### config.mk
export PLATFORM = asap7
export DESIGN_NAME = scan_mux
export DESIGN_NICKNAME = d
export VERILOG_FILES = /design/src/rtl/scan_mux.sv
export SDC_FILE = /design/constraint.sdc
export NUM_CORES = 1
export LEC_CHECK = 0
export ABC_AREA = 1
export BUFFER_PORTS_ARGS = -buffer_cell BUFx2_ASAP7_75t_R
export CAP_MARGIN = 20
export CORE_ASPECT_RATIO = 1.4
export CORE_UTILIZATION = 40
export CORNER = WC
export DETAILED_ROUTE_END_ITERATION = 12
export GPL_TIMING_DRIVEN = 0
export PLACE_DENSITY = 0.74
export SYNTH_ARGS = -nofsm -noshare
export SYNTH_HDL_FRONTEND = slang
export SYNTH_SLANG_ARGS = --single-unit
### constraint.sdc
# times in ps, capacitances in fF
create_clock -name i_clk -period 450 [get_ports i_clk]
set_clock_uncertainty 10 [all_clocks]
set_input_delay 22.5 -clock i_clk [delete_from_list [all_inputs] [get_ports i_clk]]
set_output_delay 22.5 -clock i_clk [all_outputs]
set_load 10 [all_outputs]
### src/rtl/scan_mux.sv
// scan_mux: time-multiplexed digit selector with auto scan or manual select.
// Define SCAN_MUX_BLANK_EN to insert BLANK dead cycles between channels.
module scan_mux #(
  parameter int CH    = 4,
  parameter int W     = 9,
  parameter int DIV   = 1000,
  parameter int BLANK = 2,
  parameter int IDXW  = $clog2(CH)
) (
  input  logic            i_clk,
  input  logic            i_rst_n,
  input  logic [CH*W-1:0] i_data,
  input  logic [CH-1:0]   i_en,
  input  logic            i_auto,
  input  logic [IDXW-1:0] i_ctrl,
  output logic [W-1:0]    o_data,
  output logic [CH-1:0]   o_dig,
  output logic [IDXW-1:0] o_idx,
  output logic            o_tick
);

`ifdef SCAN_MUX_BLANK_EN
  localparam bit BLANK_ON = 1'b1;
`else
  localparam bit BLANK_ON = 1'b0;
`endif

  localparam int DW = (DIV > 1) ? $clog2(DIV) : 1;
  localparam int BW = (BLANK > 1) ? $clog2(BLANK) : 1;

  typedef enum logic {S_SHOW, S_BLANK} state_t;

  state_t          r_state, w_state_nx;
  logic [IDXW-1:0] r_idx, w_idx_nx, w_nxt_en, w_cur;
  logic [DW-1:0]   r_dcnt, w_dcnt_nx;
  logic [BW-1:0]   r_bcnt, w_bcnt_nx;
  logic            r_adv, w_adv, w_show, w_wrap, w_any;
  logic [W-1:0]    r_data, w_data;
  logic [CH-1:0]   r_dig, w_dig;
  logic [IDXW-1:0] r_oidx;
  logic            r_tick;

  assign w_any  = |i_en;
  assign w_wrap = (r_dcnt == DW'(DIV - 1));
  assign w_cur  = i_auto ? r_idx : i_ctrl;
  assign w_show = !i_auto || (r_state == S_SHOW);

  // nearest enabled channel above r_idx, wrapping; r_idx itself ranks last
  always_comb begin
    int d;
    int best;
    best     = CH + 1;
    w_nxt_en = r_idx;
    for (int j = 0; j < CH; j++) begin
      d = (j - int'(r_idx) + 2 * CH) % CH;
      if (d == 0) d = CH;
      if (i_en[j] && d < best) begin
        best     = d;
        w_nxt_en = IDXW'(j);
      end
    end
  end

  always_comb begin
    w_state_nx = r_state;
    w_idx_nx   = r_idx;
    w_dcnt_nx  = r_dcnt;
    w_bcnt_nx  = r_bcnt;
    w_adv      = 1'b0;
    if (!i_auto) begin
      w_state_nx = S_SHOW;
      w_idx_nx   = i_ctrl;
      w_dcnt_nx  = '0;
      w_bcnt_nx  = '0;
    end else if (r_state == S_BLANK) begin
      if (r_bcnt == BW'(BLANK - 1)) begin
        w_state_nx = S_SHOW;
        w_bcnt_nx  = '0;
      end else begin
        w_bcnt_nx = r_bcnt + BW'(1);
      end
    end else if (w_wrap) begin
      w_dcnt_nx = '0;
      if (w_any) begin
        w_adv    = 1'b1;
        w_idx_nx = w_nxt_en;
        if (BLANK_ON) w_state_nx = S_BLANK;
      end
    end else begin
      w_dcnt_nx = r_dcnt + DW'(1);
    end
  end

  always_comb begin
    w_dig  = '0;
    w_data = '0;
    for (int j = 0; j < CH; j++) begin
      if (w_show && i_en[j] && w_cur == IDXW'(j)) begin
        w_dig[j] = 1'b1;
        w_data   = i_data[j*W +: W];
      end
    end
  end

  always_ff @(posedge i_clk or negedge i_rst_n) begin
    if (!i_rst_n) begin
      r_state <= S_SHOW;
      r_idx   <= '0;
      r_dcnt  <= '0;
      r_bcnt  <= '0;
      r_adv   <= 1'b0;
      r_data  <= '0;
      r_dig   <= '0;
      r_oidx  <= '0;
      r_tick  <= 1'b0;
    end else begin
      r_state <= w_state_nx;
      r_idx   <= w_idx_nx;
      r_dcnt  <= w_dcnt_nx;
      r_bcnt  <= w_bcnt_nx;
      r_adv   <= w_adv;
      r_data  <= w_data;
      r_dig   <= w_dig;
      r_oidx  <= w_cur;
      r_tick  <= i_auto & r_adv;
    end
  end

  assign o_data = r_data;
  assign o_dig  = r_dig;
  assign o_idx  = r_oidx;
  assign o_tick = r_tick;

endmodule

==> results list, run 1 <==
* Worst Hold Class: input port to flop
- Detailed-placement wirelength estimate: 419 um
- In this run the tool buffered the top-level ports with 60 buffer cells.
* Arrival time of data at the critical path endpoint: 446 ps
* Die Span Y: 11.8 um
- Starting DRC count in detailed routing: 35
* Synth Cell Area: 27.3 sq um
- STA puts the critical path data required time at 484 ps.
- The number of hold violations in the final report was 0.
* Global router's overall resource usage: 7.87%
- In the post-synthesis netlist, the cell with the most instances is INVx1_ASAP7_75t_R.
- Cell depth of the worst hold path: 4
* Distinct cells, synth: 26
- Post-route fraction of the period consumed by the critical path: 91.4%
- For this run the aggregate overflow at the end of global routing stands at 0.
- Counting the fill cells in the layout gives 309.
- TritonCTS built the clock tree.
- FFs w/ async S/R, synth: 100%
- Area of placed instances: 35.0 sq um
- Setup repair after global routing left no endpoint under its margin.
- The number of placed instances, taps included, is 353.
- Multi-input gate area: 13.0 sq um
- Worst stage delay on the critical path: 125 ps
- Clock Sink Count: 31
* First-pass GRT wire length: 1070 um
* Number of setup violations in the final report: 0
* Max-capacitance violation count: 0
- The critical path crosses 7 cells after its start point.
- The initial utilization of the core area, before any placement, comes to 41.7%.
- Core box area: 65.3 sq um
- For this run, the top clock speed supported by timing is 2430 MHz.
- The synthesized design spends more area on one cell type than any other, namely DFFASRHQNx1_ASAP7_75t_R.
* Via density per instance: 5.29
- Die Area: 106 sq um
* Endpoint kind of the worst setup timing path: flop
- Dividing the detail-routed wire length by the instance count gives 1.42 um.
- Cell type of the slowest stage on the worst timing path: DFFASRHQNx1_ASAP7_75t_R
- The synthesized design contains 31 register bits.
* Biggest fanout along the worst timing path: 7
* Final cell utilization of the core: 63.8%
* Inserted Clock Buffers: 5
- Vias after detailed routing: 2337
- Max Transition Viols Final: 0
- Startpoint Class: flop
* Cell family with the largest share of critical-path delay: flip-flops
* Worst-case reg-to-reg path depth: 7
* Worst vdd ir: 1240 uV
* Yosys warns: 1
- Headroom to the max-slew limit came out at 36.0%.
- Leakage dissipation: 401 nW
- Ports placed on the boundary: 61
- DIE WIDTH: 8.98 um
* Routability congestion estimate: 0.532
* Post-route DRC: 0
- Post-route cell area: 41.7 sq um
- Area of all sequential standard cells: 11.8 sq um
- In this run the clock root is driven by a BUFx2_ASAP7_75t_R.
* Count of nets left with antenna violations after detail routing: 0
- Total power for the finished layout comes to 0.153 mW.
- Synth-to-layout area growth: 52.9%
- The commonest cells after synthesis are 37 x INVx1_ASAP7_75t_R, 31 x DFFASRHQNx1_ASAP7_75t_R, 23 x NAND2x1_ASAP7_75t_R.
- In the synthesized netlist the dominant register cell turns out to be DFFASRHQNx1_ASAP7_75t_R.
* Synthesized area divided by synthesized cell count: 0.141 sq um
* Transition time at the pin with the least slew margin: 205 ps
- Run status: finished, final reports clean
- The pre-antenna-repair detailed-routing pass consisted of 2 iterations.
* Reg-to-reg slack, setup: 39 ps
- Post-synthesis sequential area ratio: 43.1%
- Crit Path Category: flop to flop
- Summed over all layers, the routed wires come to 629 um.
- Post-Synthesis Cells: 193
- In the final design database the tool counted 416 nets.
* Cts repair resizes: 0
- Leading cell types by total area after synthesis: DFFASRHQNx1_ASAP7_75t_R 43%, AOI22x1_ASAP7_75t_R 9.6%, NAND2x1_ASAP7_75t_R 7.4%, INVx1_ASAP7_75t_R 5.9%, NOR2x1_ASAP7_75t_R 4.8%
- After clock tree synthesis, the clock-pin slew on the worst setup and hold paths is 45 ps.
* Number of standard cells in the layout, taps in and fillers out: 442
* CTS H-tree depth: 2
- The repair_antennas step left the layout with diodes totalling 0.
- PwrDens: 3660 nW/um^2
- Final TNS setup: 0 ps
- The smallest clock period supported by the final layout is computed as 411 ps.
* Number of global-route vias before repair: 2387
- Cells with a size suffix above 1 make up 48.1% of the layout.
- Critical path buffer and inverter count: 2
- Synth top area share: 43.1%
- After floorplanning, the core was divided into 35 placement rows.
* Largest net degree at the start of global routing: 32
* Longest Clk Path Bufs: 2
- The later pin in the worst-skew pair is clocked with a latency of 75 ps.
* Cell Chain, Critical Path: NOR2x1 > NAND2x1 > INVx1 > AOI21x1 > INVx1 > NAND2x1 > OAI21x1
[cell families after synthesis]
family	Yosys count	synth area share [%]
other cells	1	0.161
buf+inv	46	9.04
flops	31	43.1
compound gates	51	23.1
xor+xnor	3	1.77
simple gates	61	22.8
[area by class of cell]
class | count | area share, %
multi-input combinational | 115 | 31.2
sequential | 31 | 28.2
timing repair buffer | 141 | 24.7
tap | 70 | 4.90
inverter | 42 | 4.72
tie | 31 | 3.25
clock buffer | 8 | 1.89
buffer | 4 | 1.19
[metrics by stage]
| step | worst slack [ps] | hold slack [ps] |
|---|---|---|
| after floorplan | 57.8 | -15.7 |
| after CTS | 11.5 | 4.72 |
| after global placement | 22.2 | 43.2 |
| final | 38.8 | 5.40 |
| after global routing | 19.9 | 3.21 |
| after detailed placement | 20.6 | 44.1 |
[placed cells by master (no fill, tap or decap), drive strengths merged]
cell and n:
BUF 153, INV 42, DFFASRHQN 31, TIEHI 31, NAND2 28, NOR2 21
AOI22 18, AOI21 11, OAI21 10, AO21 7, OR3 4, NAND3 3
AND2 3, XOR2 3, AND3 2, OA21 2, OA211 1, AO32 1
AOI211 1
[report_power, final]
part	switching [mW]	internal (mW)	total [mW]
Combinational	0.0365	0.0226	0.0595
Sequential	0.00221	0.0473	0.0496
Clock	0.0213	0.0222	0.0435
[worst reg2reg max path, delay by kind of cell, from the launching register on]
family	cells	stage delay [ps]
flops	1	125
buf+inv	2	74
simple gates	3	95
compound gates	2	77
[routing by layer]
metal  vias to the layer above  GRT usage (%)  routed length (um)
M1                         938              -                   -
M2                        1243           13.8                 193
M3                         126           17.1                 325
M4                          30           4.91                  81
M5                           0           2.55                  29
M6                           0              0                   0
M7                           -              0                   0
[sequential cells by signal, indices dropped and copies added, names as in the netlist, 2 cells and up]
| register | count |
|---|---|
| r_idx | 2 |
| o_idx | 2 |
| r_dcnt | 10 |
| o_data | 9 |
| o_dig | 4 |
[worst paths after layout]
check,start,endpoint
max in group asynchronous,i_rst_n,o_data[6]
hold reg to reg,r_adv,o_tick
setup reg to reg,r_dcnt[0],r_idx[1]
hold / removal,i_auto,o_tick
setup / recovery,r_dcnt[0],r_idx[1]
min in group asynchronous,i_rst_n,r_bcnt
[what timing repair did]
item / CTS / global route
setup buffers: 0 / 2
endpoints found under the hold margin: 47 / 0
hold buffers: 79 / 0
endpoints found under the setup margin: 0 / 4
No activity file was read; power rests on OpenSTA's default activity.
==> inputs of run 2 (changes only) <==
--- a/config.mk
+++ b/config.mk
@@ -9,5 +9,4 @@
 export BUFFER_PORTS_ARGS = -buffer_cell BUFx2_ASAP7_75t_R
 export CAP_MARGIN = 20
-export CORE_ASPECT_RATIO = 1.4
 export CORE_UTILIZATION = 40
 export CORNER = WC
--- a/constraint.sdc
+++ b/constraint.sdc
@@ -4,3 +4,3 @@
 set_input_delay 22.5 -clock i_clk [delete_from_list [all_inputs] [get_ports i_clk]]
 set_output_delay 22.5 -clock i_clk [all_outputs]
-set_load 10 [all_outputs]
+set_load 1 [all_outputs]
==> results list, run 2 (same netlist as run 1, synthesis figures left out) <==
- The cell that appears most often on the critical path is NOR2x2_ASAP7_75t_R.
- Internal power summed over all cells: 0.0925 mW (was 0.0921 mW)
- Detailed Routing Iterations Pass 1: 2 (unchanged)
- The number of setup violations in the final report was 0 (unchanged).
- The worst hold-check path type is input port to flop (unchanged).
* WHS: 4.38 ps (was 5.40 ps)
- The final net count is 416 (unchanged).
- The part of the cycle the worst path needs came to 98.4% (was 91.4%).
- The kind of cell adding the most delay to the critical path was simple AND/OR/NAND/NOR gates (was flip-flops).
* Minimum clock period: 443 ps (was 411 ps)
- Routability congestion estimate: 0.541 (was 0.532)
- DRT Wirelength: 659 um (was 629 um)
- Avg WL per Cell: 1.53 um (was 1.42 um)
- The via count of the first global-routing pass came to 2493 (was 2387).
* Biggest fanout along the worst timing path: 10 (was 7)
* Clock latency on the worst-skew pair: 76 ps (was 75 ps)
* Worst rel slew slack: 33.7% (was 36.0%)
- The die boundary width was 10.3 um (was 8.98 um).
* Longest Clk Path Bufs: 2 (unchanged)
- Total net switching power: 0.0485 mW (was 0.0600 mW)
- The clock tree from TritonCTS is built (unchanged).
* Synth-to-layout area growth: 52.0% (was 52.9%)
- Post-route cell area: 41.4 sq um (was 41.7 sq um)
- The total number of placement rows was 30 (was 35).
- The start-to-end type of the worst setup path was flop to flop (unchanged).
- The flip-flop count of the largest register, all copies and words added was 10 (unchanged).
- The clock sink total was 31 (unchanged).
- The clock-pin slew reported for the worst setup and hold paths after clock tree synthesis is 45 ps (about the same).
- The sequential share of power is 35.1% (was 32.5%).
- The largest stage delay on the critical path came to 131 ps (was 125 ps).
- PwrDens: 3420 nW/um^2 (was 3660 nW/um^2)
* Critical path buffer and inverter count: 1 (was 2)
* Via density per instance: 5.54 (was 5.29)
- Final cell utilization of the core: 62.3% (was 63.8%)
* Number of diodes: 0 (unchanged)
- Ports placed on the boundary: 61 (unchanged)
- Worst vdd ir: 1210 uV (was 1240 uV)
- Cell Chain, Critical Path: NOR2x2 > OR3x2 > NOR2x2 > AOI22x1 > BUFx2 > NAND2x1 (was NOR2x1 > NAND2x1 > INVx1 > AOI21x1 > INVx1 > NAND2x1 > OAI21x1).
- The leakage power of the design is 403 nW (was 401 nW).
- The fmax is 2260 MHz (was 2430 MHz).
- The number of DRC violations after detailed-routing iteration 0 came to 31 (was 35).
- The die footprint was 105 sq um (was 106 sq um).
- Max Transition Viols Final: 0 (unchanged)
* Most common library cell in the layout ignoring fill and taps: BUFx2_ASAP7_75t_R (unchanged)
- The register ranked first by flip-flop count was r_dcnt (unchanged).
* Cell type of the slowest stage on the worst timing path: DFFASRHQNx1_ASAP7_75t_R (unchanged)
- The critical path startpoint category is a flop (unchanged).
- Max-capacitance violation count: 0 (unchanged)
* Endpoint kind of the worst setup timing path: flop (unchanged)
- Inserted Clock Buffers: 5 (unchanged)
- The via count was 2394 (was 2337).
- The effective utilization at floorplan came to 41.0% (was 41.7%).
* Switching share of power: 34.3% (was 39.3%)
- The cell chosen for the clock root is BUFx2_ASAP7_75t_R (unchanged).
* Core box area: 66.5 sq um (was 65.3 sq um)
* Die Span Y: 10.3 um (was 11.8 um)
- CTS H-tree depth: 2 (unchanged)
* Detailed-placement wirelength estimate: 404 um (was 419 um)
- Global router's overall resource usage: 8.39% (was 7.87%)
* Clock power frac: 31.5% (was 28.5%)
* Count of nets left with antenna violations after detail routing: 0 (unchanged)
- Run status: finished, final reports clean (unchanged)
- The worst path required time came to 491 ps (was 484 ps).
- The combinational power share came to 33.4% (was 39.0%).
* Transition time at the pin with the least slew margin: 212 ps (was 205 ps)
- Overall overflow remaining after global route: 0 (unchanged)
* Area of placed instances: 34.7 sq um (was 35.0 sq um)
- Post-route DRC: 0 (unchanged)
- The number of hold violations in the final report is 0 (unchanged).
* Number of buffer cells added on primary ports: 60 (unchanged)
- First-pass GRT wire length: 1070 um (about the same)
* Fraction of layout cells with a size suffix above 1: 48.1% (unchanged)
- The largest net degree at the start of global routing was 32 (unchanged).
- Arrival time of data at the critical path endpoint: 484 ps (was 446 ps)
- Top library cells by usage in the layout, fill and taps aside: 148 x BUFx2_ASAP7_75t_R, 37 x INVx1_ASAP7_75t_R, 31 x DFFASRHQNx1_ASAP7_75t_R, 31 x TIEHIx1_ASAP7_75t_R, 23 x NAND2x1_ASAP7_75t_R (was 149 x BUFx2_ASAP7_75t_R, 37 x INVx1_ASAP7_75t_R, 31 x DFFASRHQNx1_ASAP7_75t_R, 31 x TIEHIx1_ASAP7_75t_R, 23 x NAND2x1_ASAP7_75t_R).
-- run 2: cell types whose count changed in the layout (fill, tap and decap cells not counted) --
| cell | change |
|---|---|
| INVx3_ASAP7_75t_R | +1 |
| BUFx2_ASAP7_75t_R | -1 |
| BUFx10_ASAP7_75t_R | +1 |
| BUFx8_ASAP7_75t_R | -1 |
-- run 2: worst paths after layout --
check,start,slack (ps),depth (start not counted),to
worst max register to register,r_state,7,6,o_data[7]
worst min register to register,r_adv,66,1,o_tick
worst min-delay path,i_en[2],4,5,r_idx[1]
max in group asynchronous,i_rst_n,363,3,r_dcnt[8]
worst max-delay path,r_state,7,6,o_data[7]
min in group asynchronous,i_rst_n,11,3,o_data[1]
-- run 2: layout make-up --
| class | instances | area (sq um) |
|---|---|---|
| fill | 318 | 25.1 |
| inverter | 42 | 1.97 |
| tie | 31 | 1.36 |
| clock inverter | 1 | 0.0729 |
| tap | 60 | 1.75 |
| buffer | 4 | 0.496 |
| multi-input combinational | 115 | 13.0 |
| timing repair buffer | 141 | 10.3 |
| sequential | 31 | 11.8 |
| clock buffer | 7 | 0.744 |
-- run 2: layer usage --
| metal | wire length (um) | global-route usage [%] |
|---|---|---|
| M6 | 0 | 0 |
| M5 | 75 | 6.59 |
| M3 | 355 | 18.9 |
| M7 | 0 | 0 |
| M2 | 174 | 13.5 |
| M4 | 54 | 1.83 |
-- run 2: timing repair --
action	in CTS	in global routing
resized for setup	0	0
hold endpoints to repair	47	0
hold buffers	79	0
endpoints found under the setup margin	0	6
setup buffers	0	2
-- run 2: per-stage QoR --
| stage | setup WS [ps] | std cells | total power [mW] | setup TNS [ps] |
|---|---|---|---|---|
| 4_1_cts | 9.93 | 430 | 0.141 | 0 |
| 6_report | 7.02 | 432 | 0.141 | 0 |
| 5_1_grt | -4.20 | 432 | 0.146 | -5.46 |
| 3_5_place_dp | 21.3 | 343 | 0.0881 | 0 |
| 2_1_floorplan | 57.8 | 223 | 0.0741 | 0 |
| 3_3_place_gp | 19.6 | 343 | 0.0877 | 0 |
-- run 2: power by group through the flow --
stage | sequential, mW | combinational, mW | clock (mW)
after floorplan | 0.0506 | 0.0235 | 0
after global placement | 0.0508 | 0.0369 | 0
after detailed placement | 0.0508 | 0.0372 | 0
after CTS | 0.0495 | 0.0463 | 0.0448
after global routing | 0.0498 | 0.0495 | 0.0468
final | 0.0496 | 0.0473 | 0.0446
-- run 2: worst register-to-register path: stages, from the launching register on --
cell,delay [ps]
DFFASRHQNx1_ASAP7_75t_R,131
NOR2x2_ASAP7_75t_R,60
OR3x2_ASAP7_75t_R,77
NOR2x2_ASAP7_75t_R,54
AOI22x1_ASAP7_75t_R,33
BUFx2_ASAP7_75t_R,36
NAND2x1_ASAP7_75t_R,18
==> inputs of run 3 (changes only) <==
ABC_AREA = not set   (was 1)
PLACE_DENSITY = 0.75   (was 0.74)
==> results list, run 3 <==
* Worst rel slew slack: 33.9% (was 33.7%)
- The buffer levels on the longest clock path was 2 (unchanged).
- The worst path buffer plus inverter count is 4 (was 1).
- The effective utilization at floorplan is 42.2% (was 41.0%).
- Cts repair resizes: 0 (unchanged)
- Run status: finished, final reports clean (unchanged)
* Detailed-placement wirelength estimate: 386 um (was 404 um)
* Final hold violations: 0 (unchanged)
* Fraction of layout cells with a size suffix above 1: 50.5% (was 48.1%)
- The slew of the pin with the lowest slew margin is 212 ps (about the same).
- Die Area: 98.1 sq um (was 105 sq um)
* Minimum clock period: 433 ps (was 443 ps)
- Count of standard-cell rows: 28 (was 30)
- The leakage power of the design came to 372 nW (was 403 nW).
- TritonCTS clock tree: built (unchanged)
* Distinct cells, synth: 31 (was 26)
* Synth top area share: 47.0% (was 43.1%)
- Starting DRC count in detailed routing: 58 (was 31)
- Worst Hold Class: input port to flop (unchanged)
* Number of standard cells in the layout, taps in and fillers out: 351 (was 432)
- The share of flip-flops with an asynchronous set or reset is 100% (unchanged).
- The final net count came to 340 (was 416).
- Register ranked first by flip-flop count: r_dcnt (unchanged)
- The data arrival time at the worst-slack endpoint is 469 ps (was 484 ps).
* Largest register FFs: 10 (unchanged)
* Routability congestion estimate: 0.512 (was 0.541)
- The largest net degree at the start of global routing was 32 (unchanged).
- The via count of the first global-routing pass is 1900 (was 2493).
- Largest area contributor in the netlist: DFFASRHQNx1_ASAP7_75t_R (unchanged)
- Most common library cell in the layout ignoring fill and taps: BUFx2_ASAP7_75t_R (unchanged)
* CTS H-tree depth: 2 (unchanged)
* Top cell types by occurrence after synthesis: 31 x DFFASRHQNx1_ASAP7_75t_R, 27 x INVx1_ASAP7_75t_R, 13 x AND2x2_ASAP7_75t_R (was 37 x INVx1_ASAP7_75t_R, 31 x DFFASRHQNx1_ASAP7_75t_R, 23 x NAND2x1_ASAP7_75t_R)
- Cell family with the largest share of critical-path delay: buffers and inverters (was simple AND/OR/NAND/NOR gates)
- Global router's overall resource usage: 6.76% (was 8.39%)
- Top library cells by usage in the layout, fill and taps aside: 98 x BUFx2_ASAP7_75t_R, 31 x DFFASRHQNx1_ASAP7_75t_R, 31 x TIEHIx1_ASAP7_75t_R (was 148 x BUFx2_ASAP7_75t_R, 37 x INVx1_ASAP7_75t_R, 31 x DFFASRHQNx1_ASAP7_75t_R, 31 x TIEHIx1_ASAP7_75t_R, 23 x NAND2x1_ASAP7_75t_R).
* Clock Sink Count: 31 (unchanged)
* Cell type of the slowest stage on the worst timing path: DFFASRHQNx1_ASAP7_75t_R (unchanged)
* Final cell utilization of the core: 59.8% (was 62.3%)
* Crit Path Category: flop to flop (unchanged)
- Most used cell, CP: BUFx2_ASAP7_75t_R (was NOR2x2_ASAP7_75t_R)
* Vias after detailed routing: 2032 (was 2394)
- Area of placed instances: 32.3 sq um (was 34.7 sq um)
- The average cell area after synthesis is 0.151 sq um (was 0.141 sq um).
- The clock-pin slew reported for the worst setup and hold paths after clock tree synthesis is 42 ps (was 45 ps).
- Data required time at the worst endpoint: 487 ps (was 491 ps)
* First-pass GRT wire length: 865 um (was 1070 um)
* WHS: 4.25 ps (was 4.38 ps)
- The most used flip-flop cell after synthesis is DFFASRHQNx1_ASAP7_75t_R (unchanged).
- Library cell with the highest instance count after synthesis: DFFASRHQNx1_ASAP7_75t_R (was INVx1_ASAP7_75t_R)
* DRT Wirelength: 524 um (was 659 um)
* Avg WL per Cell: 1.49 um (was 1.53 um)
- Worst setup slack before clock tree synthesis: 25.1 ps (was 21.3 ps)
- The part of the cycle the worst path needs came to 96.2% (was 98.4%).
* Max Transition Viols Final: 0 (unchanged)
* Die Span Y: 9.91 um (was 10.3 um)
- Leading cell types by total area after synthesis: DFFASRHQNx1_ASAP7_75t_R 47%, AO32x1_ASAP7_75t_R 5.1%, INVx1_ASAP7_75t_R 4.7%, AND2x2_ASAP7_75t_R 4.5%, AND3x1_ASAP7_75t_R 2.8% (was DFFASRHQNx1_ASAP7_75t_R 43%, AOI22x1_ASAP7_75t_R 9.6%, NAND2x1_ASAP7_75t_R 7.4%, INVx1_ASAP7_75t_R 5.9%, NOR2x1_ASAP7_75t_R 4.8%)
- The placed cell count came to 311 (was 343).
- Number of fill cells: 319 (was 318)
- The cell chosen for the clock root was BUFx2_ASAP7_75t_R (unchanged).
- The die boundary width came to 9.91 um (was 10.3 um).
- Count of nets left with antenna violations after detail routing: 0 (unchanged)
* Post-route cell area: 35.4 sq um (was 41.4 sq um)
* Highest Clock Rate: 2310 MHz (was 2260 MHz)
* Max-capacitance violation count: 0 (unchanged)
- The highest fanout seen on the critical path is 10 (unchanged).
- Final setup margin: 17.3 ps (was 7.02 ps)
* Overall overflow remaining after global route: 0 (unchanged)
* Worst stage delay on the critical path: 112 ps (was 131 ps)
- The count of state elements after synthesis is 31 (unchanged).
- The worst voltage drop across the vdd grid was 979 uV (was 1210 uV).
* Detailed Routing Iterations Pass 1: 3 (was 2)
- Inserted Clock Buffers: 5 (unchanged)
* Final TNS setup: 0 ps (unchanged)
- Synth Cell Area: 25.0 sq um (was 27.3 sq um)
* Via density per instance: 5.79 (was 5.54)
- The count of yosys warnings during synthesis is 1 (unchanged).
- The count of mapped cells out of synthesis is 166 (was 193).
- Number of buffer cells added on primary ports: 59 (was 60)
- Synth-to-layout area growth: 41.6% (was 52.0%)
- Overall power of the completed layout: 0.125 mW (was 0.141 mW)
* RSZ-0062 raised after global routing: no
- The DRC violation count after routing is 0 (unchanged).
* PwrDens: 3520 nW/um^2 (was 3420 nW/um^2)
- The critical path startpoint category is a flop (unchanged).
- The placeable core region was 59.2 sq um (was 66.5 sq um).
* Number of diodes: 0 (unchanged)
- The I/O pin count came to 61 (unchanged).
- The number of setup violations in the final report came to 0 (unchanged).
* Clock latency on the worst-skew pair: 73 ps (was 76 ps)
* Cell Chain, Critical Path: INVx1 > NAND2x1 > AND4x1 > BUFx3 > AO22x1 > BUFx2 > OR2x2 > BUFx2 (was NOR2x2 > OR3x2 > NOR2x2 > AOI22x1 > BUFx2 > NAND2x1)
* Post-synthesis sequential area ratio: 47.0% (was 43.1%)
- Endpoint kind of the worst setup timing path: flop (unchanged)
run 3: cell types whose count changed after synthesis, sizes merged, moves of 10 or more:
cell | previous run | this run
AND2 | 3 | 14
AO32 | 1 | 11
AOI21 | 11 | 1
AOI22 | 18 | 0
INV | 42 | 28
NAND2 | 28 | 6
NOR2 | 21 | 3
run 3: final timing paths:
check                           startpoint        end  slack (ps)  depth (start not counted)
max in group asynchronous          i_rst_n  r_dcnt[2]         358                          3
worst max-delay path              r_idx[0]  o_data[3]          17                          8
worst min-delay path            i_data[28]  o_data[1]           4                          3
worst min register to register       r_adv     o_tick          58                          1
worst max register to register    r_idx[0]  o_data[3]          17                          8
min in group asynchronous          i_rst_n  o_data[0]          15                          3
run 3: logic make-up after synthesis:
logic type | synth area share [%]
flops | 47.0
other cells | 0.175
buf+inv | 9.74
simple gates | 18.7
xor+xnor | 4.49
compound gates | 19.9
run 3: final cells by class:
type | count | area, sq um | share of cell area (%)
tie | 31 | 1.36 | 3.83
tap | 56 | 1.63 | 4.61
timing repair buffer | 92 | 6.71 | 18.9
sequential | 31 | 11.8 | 33.2
buffer | 8 | 1.15 | 3.25
inverter | 28 | 1.28 | 3.62
multi-input combinational | 98 | 10.8 | 30.4
clock buffer | 7 | 0.744 | 2.10
run 3: worst reg2reg max path, stage delays in order, from the launching register on:
cell	delay, ps
DFFASRHQNx1_ASAP7_75t_R	112
INVx1_ASAP7_75t_R	35
NAND2x1_ASAP7_75t_R	44
AND4x1_ASAP7_75t_R	53
BUFx3_ASAP7_75t_R	39
AO22x1_ASAP7_75t_R	38
BUFx2_ASAP7_75t_R	27
OR2x2_ASAP7_75t_R	25
BUFx2_ASAP7_75t_R	25
run 3: timing repair:
item	4_1_cts	5_1_grt
hold buffers	33	0
setup buffers	0	0
hold endpoints to repair	53	0
run 3: power breakdown:
part | leakage, nW | internal (mW) | total [mW] | switching, mW
Combinational | 297 | 0.0198 | 0.0352 | 0.0151
Sequential | 62.4 | 0.0457 | 0.0476 | 0.00183
Clock | 12.3 | 0.0219 | 0.0420 | 0.0201
run 3: routing by layer:
| layer | GRT usage, % | wire, um |
|---|---|---|
| M3 | 12.2 | 228 |
| M5 | 2.50 | 19 |
| M4 | 2.27 | 67 |
| M6 | 0 | 0 |
| M2 | 16.3 | 208 |
| M7 | 0 | 0 |
